--- config.mk ---
export PLATFORM = ihp-sg13g2
export DESIGN_NAME = bash_hash_ctrl
export DESIGN_NICKNAME = d
export VERILOG_FILES = /design/src/rtl/bash_hash_params_pkg.sv /design/src/rtl/bash_hash_ctrl.sv
export SDC_FILE = /design/constraint.sdc
export NUM_CORES = 1
export LEC_CHECK = 0
export ABC_AREA = 1
export BUFFER_PORTS_ARGS = -buffer_cell sg13g2_buf_2
export CORE_AREA = 20 20 83 86
export DETAILED_ROUTE_END_ITERATION = 10
export DIE_AREA = 0 0 103 106
export SLEW_MARGIN = 30
export SYNTH_ARGS = -nofsm -noshare
export SYNTH_HDL_FRONTEND = slang
export SYNTH_SLANG_ARGS = --single-unit
export TNS_END_PERCENT = 30
--- constraint.sdc ---
create_clock -name clk_i -period 1.3 [get_ports clk_i]
set_clock_uncertainty 0.1 [all_clocks]
set_input_delay 0.195 -clock clk_i [delete_from_list [all_inputs] [get_ports clk_i]]
set_output_delay 0.195 -clock clk_i [all_outputs]
set_load 0.05 [all_outputs]
--- src/rtl/bash_hash_params_pkg.sv ---
// -----------------------------------------------------------------------------
// bash_hash_params_pkg
//   Shared constants and types for the bash-f hash controller.
//   - NROUNDS_DEFAULT : bash-f rounds per request (legal 2..31; round_o is 5 bits)
//   - state_e         : controller FSM state encoding, also driven on the
//                       controller's state_o debug output
// -----------------------------------------------------------------------------
package bash_hash_params_pkg;

    localparam int NROUNDS_DEFAULT = 24;

    typedef enum logic [1:0] {
        ST_IDLE = 2'd0,
        ST_RUN  = 2'd1,
        ST_DONE = 2'd2
    } state_e;

endpackage : bash_hash_params_pkg

--- src/rtl/bash_hash_ctrl.sv ---
// -----------------------------------------------------------------------------
// bash_hash_ctrl
//   Sequencing controller for the bash_hash datapath: accepts one block per
//   request, strobes the datapath load/preset, advances NROUNDS-1 rounds and
//   then holds the result until the consumer takes it.
//
//   Ports
//     clk_i        sole clock, rising edge
//     rst_i        asynchronous active-high reset
//     req_valid_i  requester offers a block (x0..x15 and l_i valid this cycle)
//     req_ready_o  controller accepts a block this cycle
//     l_i          security level code (0=128, 1=192, 2=256)
//     abort_i      synchronous abort of the request in progress
//     start_o      datapath load strobe
//     prep_o       datapath S23 preset strobe
//     work_o       datapath round-advance strobe
//     l_o          level code to the datapath (only meaningful with start_o)
//     res_valid_o  datapath y0..y7 hold the final result
//     res_ready_i  consumer takes the result
//     busy_o       a request is in progress (RUN or DONE)
//     round_o      completed rounds for the current request
//     state_o      FSM state, debug observation only
//
//   Handshakes: a transfer happens on a rising clk_i edge when valid and ready
//   are both high in the preceding cycle; ready may depend combinationally on
//   the other side's signals only as noted (req_ready_o looks at res_ready_i
//   so a result handoff and a new accept can share one cycle), and valid,
//   once raised, is held until the transfer or an abort.
// -----------------------------------------------------------------------------
module bash_hash_ctrl
    import bash_hash_params_pkg::*;
#(
    parameter int NROUNDS = NROUNDS_DEFAULT
) (
    input  logic       clk_i,
    input  logic       rst_i,
    input  logic       req_valid_i,
    output logic       req_ready_o,
    input  logic [1:0] l_i,
    input  logic       abort_i,
    output logic       start_o,
    output logic       prep_o,
    output logic       work_o,
    output logic [1:0] l_o,
    output logic       res_valid_o,
    input  logic       res_ready_i,
    output logic       busy_o,
    output logic [4:0] round_o,
    output logic [1:0] state_o
);

    // Value of round_o in the last RUN cycle; the edge out of it lands in
    // DONE with round_o == NROUNDS.
    localparam logic [4:0] LAST_RUN_ROUND = 5'(NROUNDS - 1);

    state_e     state_q, state_d;
    logic [4:0] round_q, round_d;
    logic       acc;

    // Outputs decode straight from the registered state, so the asynchronous
    // reset drops work_o/res_valid_o/busy_o without waiting for an edge.
    // rst_i gates ready directly because IDLE alone would otherwise look
    // ready while reset is held.
    always_comb begin
        req_ready_o = ~rst_i & ~abort_i &
                      ((state_q == ST_IDLE) | ((state_q == ST_DONE) & res_ready_i));
        acc         = req_valid_i & req_ready_o;
        start_o     = acc;
        prep_o      = acc;
        l_o         = acc ? l_i : 2'd0;
        work_o      = (state_q == ST_RUN) & ~abort_i;
        res_valid_o = (state_q == ST_DONE) & ~abort_i;
        busy_o      = (state_q != ST_IDLE);
        round_o     = round_q;
        state_o     = state_q;
    end

    always_comb begin
        state_d = state_q;
        round_d = round_q;
        if (abort_i) begin
            state_d = ST_IDLE;
            round_d = 5'd0;
        end else begin
            case (state_q)
                ST_IDLE: begin
                    if (acc) begin
                        // The loaded datapath already shows round 1 at bash_f.
                        state_d = ST_RUN;
                        round_d = 5'd1;
                    end
                end
                ST_RUN: begin
                    // req_valid_i is deliberately not looked at here.
                    round_d = round_q + 5'd1;
                    if (round_q == LAST_RUN_ROUND) begin
                        state_d = ST_DONE;
                    end
                end
                ST_DONE: begin
                    if (res_ready_i) begin
                        if (acc) begin
                            state_d = ST_RUN;
                            round_d = 5'd1;
                        end else begin
                            state_d = ST_IDLE;
                            round_d = 5'd0;
                        end
                    end
                end
                default: begin
                    state_d = ST_IDLE;
                    round_d = 5'd0;
                end
            endcase
        end
    end

    always_ff @(posedge clk_i or posedge rst_i) begin
        if (rst_i) begin
            state_q <= ST_IDLE;
            round_q <= 5'd0;
        end else begin
            state_q <= state_d;
            round_q <= round_d;
        end
    end

endmodule : bash_hash_ctrl

# After elaboration in Yosys (flattened, before gate mapping)
# Index checks and enable logic that the tools add are counted.
dict set report word_totals {
  ff_bits 7
  inputBits 7
  output_inout_bits 15
  elab_cells 34
}
dict set report op_classes {
  n_addsub 1
  eq_ne 6
  n_mux 12
  bitwise_logic 9
  n_reduce_logical 4
}
# cell n
set op_table {}
lappend op_table {{two-way mux 5 bit} 3}
lappend op_table {{one-hot mux 5 bit (3 select lines)} 1}
lappend op_table {{two-way mux 2 bit} 5}
lappend op_table {{bitwise AND 1 bit} 6}
lappend op_table {{!= test 3 bit, second input constant} 2}
lappend op_table {{one-hot mux 2 bit (3 select lines)} 1}
lappend op_table {{adder 5 x 1 -> 5 bit, second input constant} 1}
lappend op_table {{equality test 5 bit, second input constant} 1}
lappend op_table {{!= test 3 x 2 -> 1 bit, second input constant} 1}
lappend op_table {{AND reduction 3 bit} 1}
lappend op_table {{equality test 2 x 1 -> 1 bit, second input constant} 1}
lappend op_table {{equality test 2 bit, second input constant} 1}
lappend op_table {{logical NOT 2 bit} 1}
lappend op_table {{two-way mux 1 bit} 2}
lappend op_table {{NOT 1 bit} 2}
lappend op_table {{AND reduction 2 bit} 1}
lappend op_table {{nonzero test 2 bit} 1}
lappend op_table {{OR 1 bit} 1}

# Depth between registers and ports, before layout
# Gate-level depths: netlist of run 1.
dict set report depth {
  depth_word 9
  mapped_depth 6
  ltp_nobuf 6
}

# Least setup slack after synthesis of run 1
# Ideal clock, no wire load.
dict set report synth_path {
  path_type {register -> output}
  from {register state_q[0], in the netlist state_o[0]}
  to {output port start_o}
  arrival_time_ps 1150
  t_required_ps 1005
  setup_slack_ps -145
  path_stages_with_launch 5
  path_buffers 1
  path_cell_list {dfrbpq_1 -> nor3_2 -> nand3_1 -> inv_1 -> buf_1}
}
dict set report synth_via {
  elab_chain_cells 5
  elab_cells_between_ends 6
  cone_classes {1 x eq/ne; 4 x bitwise; 1 x reduce/logical}
}
# item line
set synth_rtl {}
lappend synth_rtl {{from (decl)} bash_hash_ctrl.sv:56} ;# state_e state_q, state_d;
lappend synth_rtl {{from (signal assigned)} bash_hash_ctrl.sv:124} ;# state_q <= state_d;
lappend synth_rtl {{equality test 2 bit} bash_hash_ctrl.sv:66} ;# ((state_q == ST_IDLE) | ((state_q == ST_DONE) & res_ready_i));
lappend synth_rtl {{bitwise AND 1 bit} bash_hash_ctrl.sv:66}
lappend synth_rtl {{OR 1 bit (*)} bash_hash_ctrl.sv:66}
lappend synth_rtl {{bitwise AND 1 bit (*)} bash_hash_ctrl.sv:65} ;# req_ready_o = ~rst_i & ~abort_i &
lappend synth_rtl {{bitwise AND 1 bit (*)} bash_hash_ctrl.sv:67} ;# acc = req_valid_i & req_ready_o;
lappend synth_rtl {{to (decl)} bash_hash_ctrl.sv:41} ;# output logic start_o,
# Every way passes the cells marked *; elsewhere a longest branch is shown, timed or not.

# Worst setup path in the final report of run 1
dict set report layout_path {
  from {register state_q[0], in the netlist state_o[0]}
  to {output port l_o[1]}
}
dict set report layout_via {
  elab_chain_cells 6
  elab_cells_between_ends 7
  cone_classes {1 x eq/ne; 1 x mux; 4 x bitwise; 1 x reduce/logical}
}
# item line
set layout_rtl {}
lappend layout_rtl {{equality test 2 bit} bash_hash_ctrl.sv:66}
lappend layout_rtl {{bitwise AND 1 bit} bash_hash_ctrl.sv:66}
lappend layout_rtl {{OR 1 bit (*)} bash_hash_ctrl.sv:66}
lappend layout_rtl {{bitwise AND 1 bit (*)} bash_hash_ctrl.sv:65}
lappend layout_rtl {{bitwise AND 1 bit (*)} bash_hash_ctrl.sv:67}
lappend layout_rtl {{two-way mux 2 bit (*)} bash_hash_ctrl.sv:70} ;# l_o = acc ? l_i : 2'd0;
lappend layout_rtl {{to (decl)} bash_hash_ctrl.sv:44} ;# output logic [1:0] l_o,
# Marked as above.

==> flow_metrics.env, run 1 <==
export IMPL_status="finished clean"
export IMPL_wirelength_mm=1.80
export IMPL_syn_nets=65
export IMPL_crit_chain="nor3_2 > nand3_1 > buf_4 > nor2b_1 > buf_2"
export IMPL_placed_cell_area_um2=954
export IMPL_hold_path_class="in2reg"
export IMPL_crit_slowest_cell="dfrbpq_1"
export IMPL_clkSlewWorstSetupHoldPaths_ns=0.05
export IMPL_criticalPathCategory="reg2out"
export IMPL_fmax_mhz=846
export IMPL_track_usage_pct=2.30
export IMPL_grt_setup_unrepaired="false"
export IMPL_clock_latency_ns=0.15
export IMPL_tns_ns=0
export IMPL_cts_tree="built"
export IMPL_slew_headroom_pct=89.5
export IMPL_drv_fanout=0
export IMPL_maxCapViolCount=0
export IMPL_fp_dieW_um=103
export IMPL_yosysSeqAreaShare_pct=45.0
export IMPL_vias=419
export IMPL_critPathLaunchType="register"
export IMPL_setup_viol=0
export IMPL_crit_fanout=6
export IMPL_numCtsBuffers=3
export IMPL_grt_max_degree=9
export IMPL_grt_pass1_vias=415
export IMPL_synth_area_um2=762
export IMPL_slowest_delay_ns=0.21
export IMPL_postCtsSetupRepairBufs=0
export IMPL_fin_crit_ns=1.18
export IMPL_drc=0
export IMPL_crit_family="simple AND/OR/NAND/NOR gates"
export IMPL_ios=22
export IMPL_ctsHtreeMaxLevel=1
export IMPL_ys_ff_latch=7
export IMPL_cp_arrival_ns=0.89
export IMPL_die_height_um=106
export IMPL_io_buffers=21
export IMPL_finalHoldViolCount=0
export IMPL_grt_antenna_before_repair=0
export IMPL_crit_required_ns=1.00
export IMPL_power_leakage_nw=175
export IMPL_design_area_um2=1020
export IMPL_ant_nets=0
export IMPL_post_cts_resize_count=0
export IMPL_worst_slew_pin_slew_ns=0.263
export IMPL_post_route_period_util_pct=90.9
export IMPL_dieArea_um2=10900
export IMPL_hpwlAfterDp_mm=1.48
export IMPL_synth_cell_types=15
export IMPL_routedWlPerCell_um=20.9
export IMPL_grt_overflow_total=0
export IMPL_rows=16
export IMPL_area_growth_pct=33.3
export IMPL_num_antenna_cells=0
export IMPL_drt_iter0_markers=31
export IMPL_drive_gt1_share_pct=33.7
export IMPL_yosys_warnings=1
export IMPL_viasPerCell=4.87
export IMPL_slew_violations=0
export IMPL_peakVddDrop_v=0.00125
export IMPL_clockRootBuffer="buf_2"
export IMPL_core_um2=3770
export IMPL_grt_pass1_wl_mm=2.66
export IMPL_drtPass1Iterations=2
export IMPL_fin_hold_ws_ns=0.220
export IMPL_syn_mean_instance_area_um2=13.1
export IMPL_clock_sinks=7
export IMPL_start_util_pct=20.2
export IMPL_p_per_area_nw_per_um2=529
export IMPL_cts_max_path_buffers=2
export IMPL_gp_congestion=0.471
export IMPL_worstPathBufferInverterCount=2
export IMPL_taps=0
export IMPL_syn_inst=58
export IMPL_ctsHoldBuffers=0
export IMPL_crit_path_end_kind="primary output"
export IMPL_nets=94
-- layer usage --
metal   global-route usage (%)  wire length (µm)
Metal5                       0                 0
Metal3                    3.13               566
Metal4                       0                14
Metal2                    6.62              1210
-- worst paths after layout --
path                            slack (ns)  depth (start not counted)        from          to
worst max-delay path                  0.12                          5  state_o[0]      l_o[1]
worst min-delay path                  0.22                          4     abort_i  round_o[1]
worst max register to register        0.22                          7  state_o[0]  round_o[0]
worst min register to register        0.24                          2  round_o[2]  round_o[2]
max in group asynchronous             0.76                          2       rst_i  state_o[0]
min in group asynchronous             0.31                          2       rst_i  round_o[0]
-- Yosys cell counts (all sizes together) --
library cell,n,share of area [%]
nor3,2,4.3
o21ai,7,8.3
a21oi,1,1.9
dfrbpq,7,45
nor2,3,2.9
inv,13,9.3
buf,1,0.95
and2,1,1.2
nor2b,2,2.4
nand4,1,1.4
nand2b,1,1.2
xor2,1,1.9
xnor2,1,1.9
nand3,5,6.0
nand2,12,11
-- where the power goes --
group          switching (W)   total, W  internal (W)
clock              0.0000515  0.0000995     0.0000479
combinational      0.0000834   0.000120     0.0000368
sequential        0.00000976   0.000318      0.000308
-- layout by cell type (no fill, tap or decap) --
cell type,instances
buf_2,24
inv_1,13
nand2_1,12
o21ai_1,7
dfrbpq_1,7
nand3_1,5
nor2_1,3
buf_1,3
nor3_2,2
nor2b_1,2
a21oi_2,1
nand2b_1,1
xnor2_1,1
nand4_1,1
and2_1,1
inv_2,1
xor2_1,1
buf_4,1
-- worst reg2reg max path, stage delays in order (launching register included) --
cell      delay (ns)
dfrbpq_1        0.21
nor3_2          0.12
nand3_1         0.10
buf_4           0.10
buf_1           0.07
a21oi_2         0.14
nand2_1         0.08
o21ai_1         0.04
-- through the flow --
step / worst slack (ns) / utilization, % / cells / total power (W)
6_report: 0.118 / 26.9 / 86 / 0.000537
4_1_cts: 0.00953 / 26.2 / 83 / 0.000539
3_3_place_gp: 0.160 / 25.3 / 79 / 0.000440
5_1_grt: 0.0327 / 26.9 / 86 / 0.000559
3_5_place_dp: 0.119 / 25.3 / 79 / 0.000440
2_1_floorplan: -0.0547 / - / 58 / 0.000403
-- sequential cells by signal (all words and copies together), names as in the netlist --
register / count
round_o: 5
state_o: 2
-- cell families after synthesis --
| family | count (synthesis) | share of synthesized area (%) |
|---|---|---|
| xor+xnor | 2 | 3.81 |
| compound gates | 8 | 10.2 |
| buf+inv | 14 | 10.2 |
| simple gates | 27 | 30.7 |
| flops | 7 | 45.0 |
-- cell type report --
cell class	count	area (µm²)
Clock inverter	1	5.44
Inverter	13	72.6
Timing Repair Buffer	25	227
Sequential cell	7	343
Clock buffer	3	27.2
Multi-Input combinational cell	37	341
Fill cell	272	2760
Power figures use the tool's default switching activity.
==> run 2, diff against run 1 <==
--- a/config.mk
+++ b/config.mk
@@ -5,7 +5,7 @@
 export SDC_FILE = /design/constraint.sdc
 export NUM_CORES = 1
 export LEC_CHECK = 0
-export ABC_AREA = 1
+export ABC_AREA = 0
 export BUFFER_PORTS_ARGS = -buffer_cell sg13g2_buf_2
 export CORE_AREA = 20 20 83 86
 export DETAILED_ROUTE_END_ITERATION = 10
==> flow_metrics.env, run 2 <==
export IMPL_status="finished clean"
export IMPL_yosys_area_share_simple_pct=30.7
export IMPL_yosysTopAreaCell="dfrbpq_1"
export IMPL_io_buffers=21
export IMPL_fin_crit_ns=1.22
export IMPL_ff2ff_path_depth=4
export IMPL_drv_fanout=0
export IMPL_ys_flop_type="dfrbpq_1"
export IMPL_post_route_period_util_pct=94.1
export IMPL_ys_top_cells_by_area="dfrbpq_1, o21ai_1, nand3_1"
export IMPL_taps=0
export IMPL_fp_dieW_um=103
export IMPL_start_util_pct=21.3
export IMPL_ys_ff_latch=7
export IMPL_drive_gt1_share_pct=36.9
export IMPL_clkSlewWorstSetupHoldPaths_ns=0.05
export IMPL_syn_nets=63
export IMPL_hpwlAfterDp_mm=1.61
export IMPL_synth_xor_area_share_pct=1.81
export IMPL_core_um2=3770
export IMPL_ctsHtreeMaxLevel=1
export IMPL_tns_ns=0
export IMPL_cts_max_path_buffers=2
export IMPL_finalHoldViolCount=0
export IMPL_crit_slowest_cell="dfrbpq_2"
export IMPL_dieArea_um2=10900
export IMPL_timing_rr_end="state_o[1]"
export IMPL_rows=16
export IMPL_area_growth_pct=31.2
export IMPL_slowest_delay_ns=0.22
export IMPL_critPathLaunchType="register"
export IMPL_crit_family="simple AND/OR/NAND/NOR gates"
export IMPL_slew_headroom_pct=88.7
export IMPL_ios=22
export IMPL_grt_pass1_wl_mm=2.99
export IMPL_nets=92
export IMPL_maxCapViolCount=0
export IMPL_track_usage_pct=2.62
export IMPL_slew_violations=0
export IMPL_power_leakage_nw=174
export IMPL_ctsHoldBuffers=0
export IMPL_vias=446
export IMPL_synth_area_um2=804
export IMPL_dp_slack_ns=0.161
export IMPL_viasPerCell=5.31
export IMPL_drt_iter0_markers=32
export IMPL_numCtsBuffers=3
export IMPL_ant_nets=0
export IMPL_worstPathBufferInverterCount=1
export IMPL_grt_overflow_total=0
export IMPL_crit_cells=4
export IMPL_yosysTopAreaCellShare_pct=42.7
export IMPL_cp_endpoint="l_o[1]"
export IMPL_clockRootBuffer="buf_2"
export IMPL_drtPass1Iterations=4
export IMPL_cp_arrival_ns=0.93
export IMPL_criticalPathCategory="reg2out"
export IMPL_crit_required_ns=1.00
export IMPL_mostFrequentLayoutCells="buf_2, inv_1, o21ai_1"
export IMPL_grt_max_degree=9
export IMPL_wirelength_mm=1.95
export IMPL_clock_latency_ns=0.15
export IMPL_drc=0
export IMPL_grt_setup_unrepaired="false"
export IMPL_crit_fanout=7
export IMPL_setup_slack_ns=0.0768
export IMPL_gp_congestion=0.486
export IMPL_syn_inst=56
export IMPL_worst_slew_pin_slew_ns=0.284
export IMPL_clock_sinks=7
export IMPL_setup_viol=0
export IMPL_num_antenna_cells=0
export IMPL_p_per_area_nw_per_um2=480
export IMPL_die_height_um=106
export IMPL_synth_cell_types=21
export IMPL_synth_comb_area_leader="simple AND/OR/NAND/NOR gates"
export IMPL_routedWlPerCell_um=23.2
export IMPL_r2r_setup_slack_ns=0.32
export IMPL_yosysSeqAreaShare_pct=42.7
export IMPL_crit_chain="nor2b_1 > nor3_2 > and2_2 > buf_2"
export IMPL_fmax_mhz=818
export IMPL_layout_commonest_cell="buf_2"
export IMPL_yosys_warnings=1
export IMPL_fill_cells=267
export IMPL_cts_tree="built"
export IMPL_largest_register_ffs=5
export IMPL_synthMuxAreaShare_pct=4.51
export IMPL_crit_start="state_o[1]"
export IMPL_crit_path_end_kind="primary output"
export IMPL_hold_path_class="in2reg"
export IMPL_r2r_start="round_o[0]"
export IMPL_yosys_top_cells_count="dfrbpq_1, inv_1, o21ai_1"
export IMPL_syn_mean_instance_area_um2=14.4
export IMPL_peakVddDrop_v=0.00120
export IMPL_yosysMostFrequentCell="dfrbpq_1"
export IMPL_synth_compound_gate_area_share_pct=13.5
export IMPL_grt_antenna_before_repair=0
export IMPL_grt_pass1_vias=433
-- run 2: layout make-up --
class | instances | area, µm² | share of cell area [%]
clock inverter | 1 | 5.44 | 0.516
clock buffer | 3 | 27.2 | 2.58
multi-input combinational | 41 | 410 | 38.9
sequential | 7 | 347 | 32.9
inverter | 6 | 32.7 | 3.10
timing repair buffer | 26 | 232 | 22.0
-- run 2: timing repair --
action,CTS,global route
gates resized for setup,0,2
setup endpoints to repair,0,3
setup buffers,0,3
-- run 2: per-stage QoR --
step                cell area [µm²]  total power, W  utilization, %  std cells  hold WS, ns
floorplan                       811        0.000379               -         56        0.285
global placement                992        0.000409            26.3         77        0.234
detailed placement              992        0.000410            26.3         77        0.249
CTS                            1030        0.000508            27.2         81        0.205
global route                   1050        0.000530            27.9         84        0.250
finish                         1050        0.000506            27.9         84        0.229
-- run 2: cell families after synthesis --
logic type / after synthesis
buffers and inverters: 8
DFF: 7
xor gates and xnor gates: 1
muxes: 2
and+or+nand+nor: 27
AOI/OAI and AO/OA: 11
-- run 2: how the worst min path moves through the flow --
stage,start,end,cells past startpoint
floorplan,abort_i,round_o[0],3
global placement,round_o[4],round_o[4],2
detailed placement,round_o[4],round_o[4],2
CTS,req_valid_i,state_o[0],5
global route,req_valid_i,round_o[0],5
finish,abort_i,round_o[0],4
-- run 2: worst reg2reg max path: stages (launching register included) --
cell      delay (ns)
dfrbpq_1        0.26
nand3_1         0.17
nor3_1          0.16
o21ai_1         0.08
a22oi_1         0.08
-- run 2: routing by layer --
layer / wire (µm) / share of wire [%] / GRT usage [%]
Metal2: 1170 / 60 / 7.49
Metal3: 756 / 39 / 3.59
Metal4: 20 / 1.0 / 0
Metal5: 0 / 0 / 0
-- run 2: where the power goes --
part	switching, W	total (W)	internal, W
Combinational	0.0000661	0.0000967	0.0000306
Sequential	0.00000835	0.000310	0.000302
Clock	0.0000507	0.0000988	0.0000479
Total	0.000125	0.000506	0.000380
==> run 3, diff against run 2 <==
--- a/config.mk
+++ b/config.mk
@@ -6,10 +6,12 @@
 export NUM_CORES = 1
 export LEC_CHECK = 0
 export ABC_AREA = 0
+export ABC_CLOCK_PERIOD_IN_PS = 1300
 export BUFFER_PORTS_ARGS = -buffer_cell sg13g2_buf_2
 export CORE_AREA = 20 20 83 86
 export DETAILED_ROUTE_END_ITERATION = 10
 export DIE_AREA = 0 0 103 106
+export MAX_ROUTING_LAYER = Metal4
 export SLEW_MARGIN = 30
 export SYNTH_ARGS = -nofsm -noshare
 export SYNTH_HDL_FRONTEND = slang
==> flow_metrics.env, run 3 (synthesized netlist as in run 2, its figures left out) <==
export IMPL_seqCellArea_um2=347
export IMPL_maxCapViolCount=0
export IMPL_taps=0
export IMPL_numCtsBuffers=3
export IMPL_grt_pass1_vias=436
export IMPL_crit_slowest_cell="dfrbpq_2"
export IMPL_criticalPathCategory="reg2out"
export IMPL_fp_dieW_um=103
export IMPL_crit_family="simple AND/OR/NAND/NOR gates"
export IMPL_slew_violations=0
export IMPL_fin_hold_ws_ns=0.230
export IMPL_crit_chain="nor2b_1 > nor3_2 > and2_2 > buf_2"
export IMPL_slew_headroom_pct=88.7
export IMPL_ant_nets=0
export IMPL_nets=92
export IMPL_hold_path_class="in2reg"
export IMPL_crit_required_ns=1.00
export IMPL_r2r_start="round_o[0]"
export IMPL_mostFrequentLayoutCells="buf_2, inv_1, o21ai_1"
export IMPL_io_buffers=21
export IMPL_clockRootBuffer="buf_2"
export IMPL_grt_antenna_before_repair=0
export IMPL_seqPwrFrac_pct=61.5
export IMPL_die_height_um=106
export IMPL_setup_viol=0
export IMPL_p_per_area_nw_per_um2=479
export IMPL_hpwlAfterDp_mm=1.61
export IMPL_power_total_w=0.000505
export IMPL_clock_sinks=7
export IMPL_power_leakage_nw=174
export IMPL_crit_fanout=7
export IMPL_power_switching_share_pct=24.6
export IMPL_finalHoldViolCount=0
export IMPL_fill_cells=267
export IMPL_drive_gt1_share_pct=36.9
export IMPL_viasPerCell=5.27
export IMPL_grt_setup_unrepaired="false"
export IMPL_worstPathBufferInverterCount=1
export IMPL_final_cells=84
export IMPL_ios=22
export IMPL_ctsHtreeMaxLevel=1
export IMPL_start_util_pct=21.3
export IMPL_critPathLaunchType="register"
export IMPL_gp_congestion=0.597
export IMPL_track_usage_pct=3.68
export IMPL_clock_latency_ns=0.15
export IMPL_peakVddDrop_v=0.00120
export IMPL_multi_input_comb_area_um2=410
export IMPL_rows=16
export IMPL_min_to="round_o[0]"
export IMPL_slowest_delay_ns=0.22
export IMPL_area_growth_pct=31.2
export IMPL_ctsHoldBuffers=0
export IMPL_grt_pass1_wl_mm=3.00
export IMPL_cts_tree="built"
export IMPL_design_area_um2=1050
export IMPL_worst_slew_pin_slew_ns=0.284
export IMPL_placed_cell_area_um2=992
export IMPL_placed_cells=77
export IMPL_dieArea_um2=10900
export IMPL_drv_fanout=0
export IMPL_intPower_w=0.000381
export IMPL_clockPowerShare_pct=19.4
export IMPL_cp_arrival_ns=0.93
export IMPL_num_antenna_cells=0
export IMPL_fin_crit_ns=1.22
export IMPL_clkSlewWorstSetupHoldPaths_ns=0.05
export IMPL_layout_commonest_cell="buf_2"
export IMPL_drtPass1Iterations=4
export IMPL_timing_rr_end="state_o[1]"
export IMPL_fmax_mhz=819
export IMPL_crit_path_end_kind="primary output"
export IMPL_pwr_share_comb_pct=19.2
export IMPL_p_switching_w=0.000124
export IMPL_drc=0
export IMPL_fin_util_pct=27.9
export IMPL_largest_register_ffs=5
export IMPL_whs_path_depth=4
export IMPL_routedWlPerCell_um=23.3
export IMPL_cts_max_path_buffers=2
export IMPL_r2r_setup_slack_ns=0.32
export IMPL_status="finished clean"
export IMPL_hold_start="abort_i"
export IMPL_core_um2=3770
export IMPL_grt_max_degree=9
export IMPL_grt_overflow_total=0
export IMPL_drt_iter0_markers=28
export IMPL_vias=443
export IMPL_post_route_period_util_pct=93.9
export IMPL_ff2ff_path_depth=4
export IMPL_wirelength_mm=1.96
-- run 3: how the worst max path moves through the flow --
stage,start,end,cells after the start,slack [ns]
floorplan,state_o[0],l_o[0],4,-0.11
global placement,abort_i,req_ready_o,5,0.19
detailed placement,abort_i,l_o[0],5,0.16
CTS,state_o[1],l_o[0],4,0.05
global route,state_o[1],work_o,4,0.005
finish,state_o[1],l_o[1],4,0.08
-- run 3: tightest hold or removal path, stage by stage --
cell	delay [ns]
buf_2	0.06
nor2_2	0.05
a21oi_1	0.08
a21oi_1	0.06
-- run 3: area by class of cell --
cell class                 count  share of cell area (%)
clock inverter                 1                   0.516
sequential                     7                    32.9
inverter                       6                    3.10
multi-input combinational     41                    38.9
timing repair buffer          26                    22.0
clock buffer                   3                    2.58
-- run 3: power by group through the flow --
| stage | combinational (W) | clock, W | sequential (W) |
|---|---|---|---|
| 3_5_place_dp | 0.0000956 | 0 | 0.000315 |
| 4_1_cts | 0.0000958 | 0.000101 | 0.000311 |
| 6_report | 0.0000967 | 0.0000977 | 0.000311 |
| 5_1_grt | 0.000104 | 0.000114 | 0.000311 |
| 3_3_place_gp | 0.0000950 | 0 | 0.000314 |
| 2_1_floorplan | 0.0000491 | 0 | 0.000330 |
-- run 3: per-stage QoR --
| step | setup slack [ns] | setup TNS, ns |
|---|---|---|
| 2_1_floorplan | -0.110 | -0.290 |
| 3_3_place_gp | 0.187 | 0 |
| 3_5_place_dp | 0.161 | 0 |
| 4_1_cts | 0.0454 | 0 |
| 5_1_grt | 0.00549 | 0 |
| 6_report | 0.0788 | 0 |
-- run 3: timing repair --
| item | CTS | global route |
|---|---|---|
| resized for setup | 0 | 2 |
| setup buffers | 0 | 3 |
| hold endpoints to repair | 0 | 0 |
| setup endpoints to repair | 0 | 3 |
-- run 3: routing by layer --
metal | track usage (%) | up-vias | wire length (µm)
Metal1 | - | 249 | -
Metal2 | 7.49 | 188 | 1180
Metal3 | 3.59 | 6 | 751
Metal4 | 0 | 0 | 24
Metal5 | - | - | 0
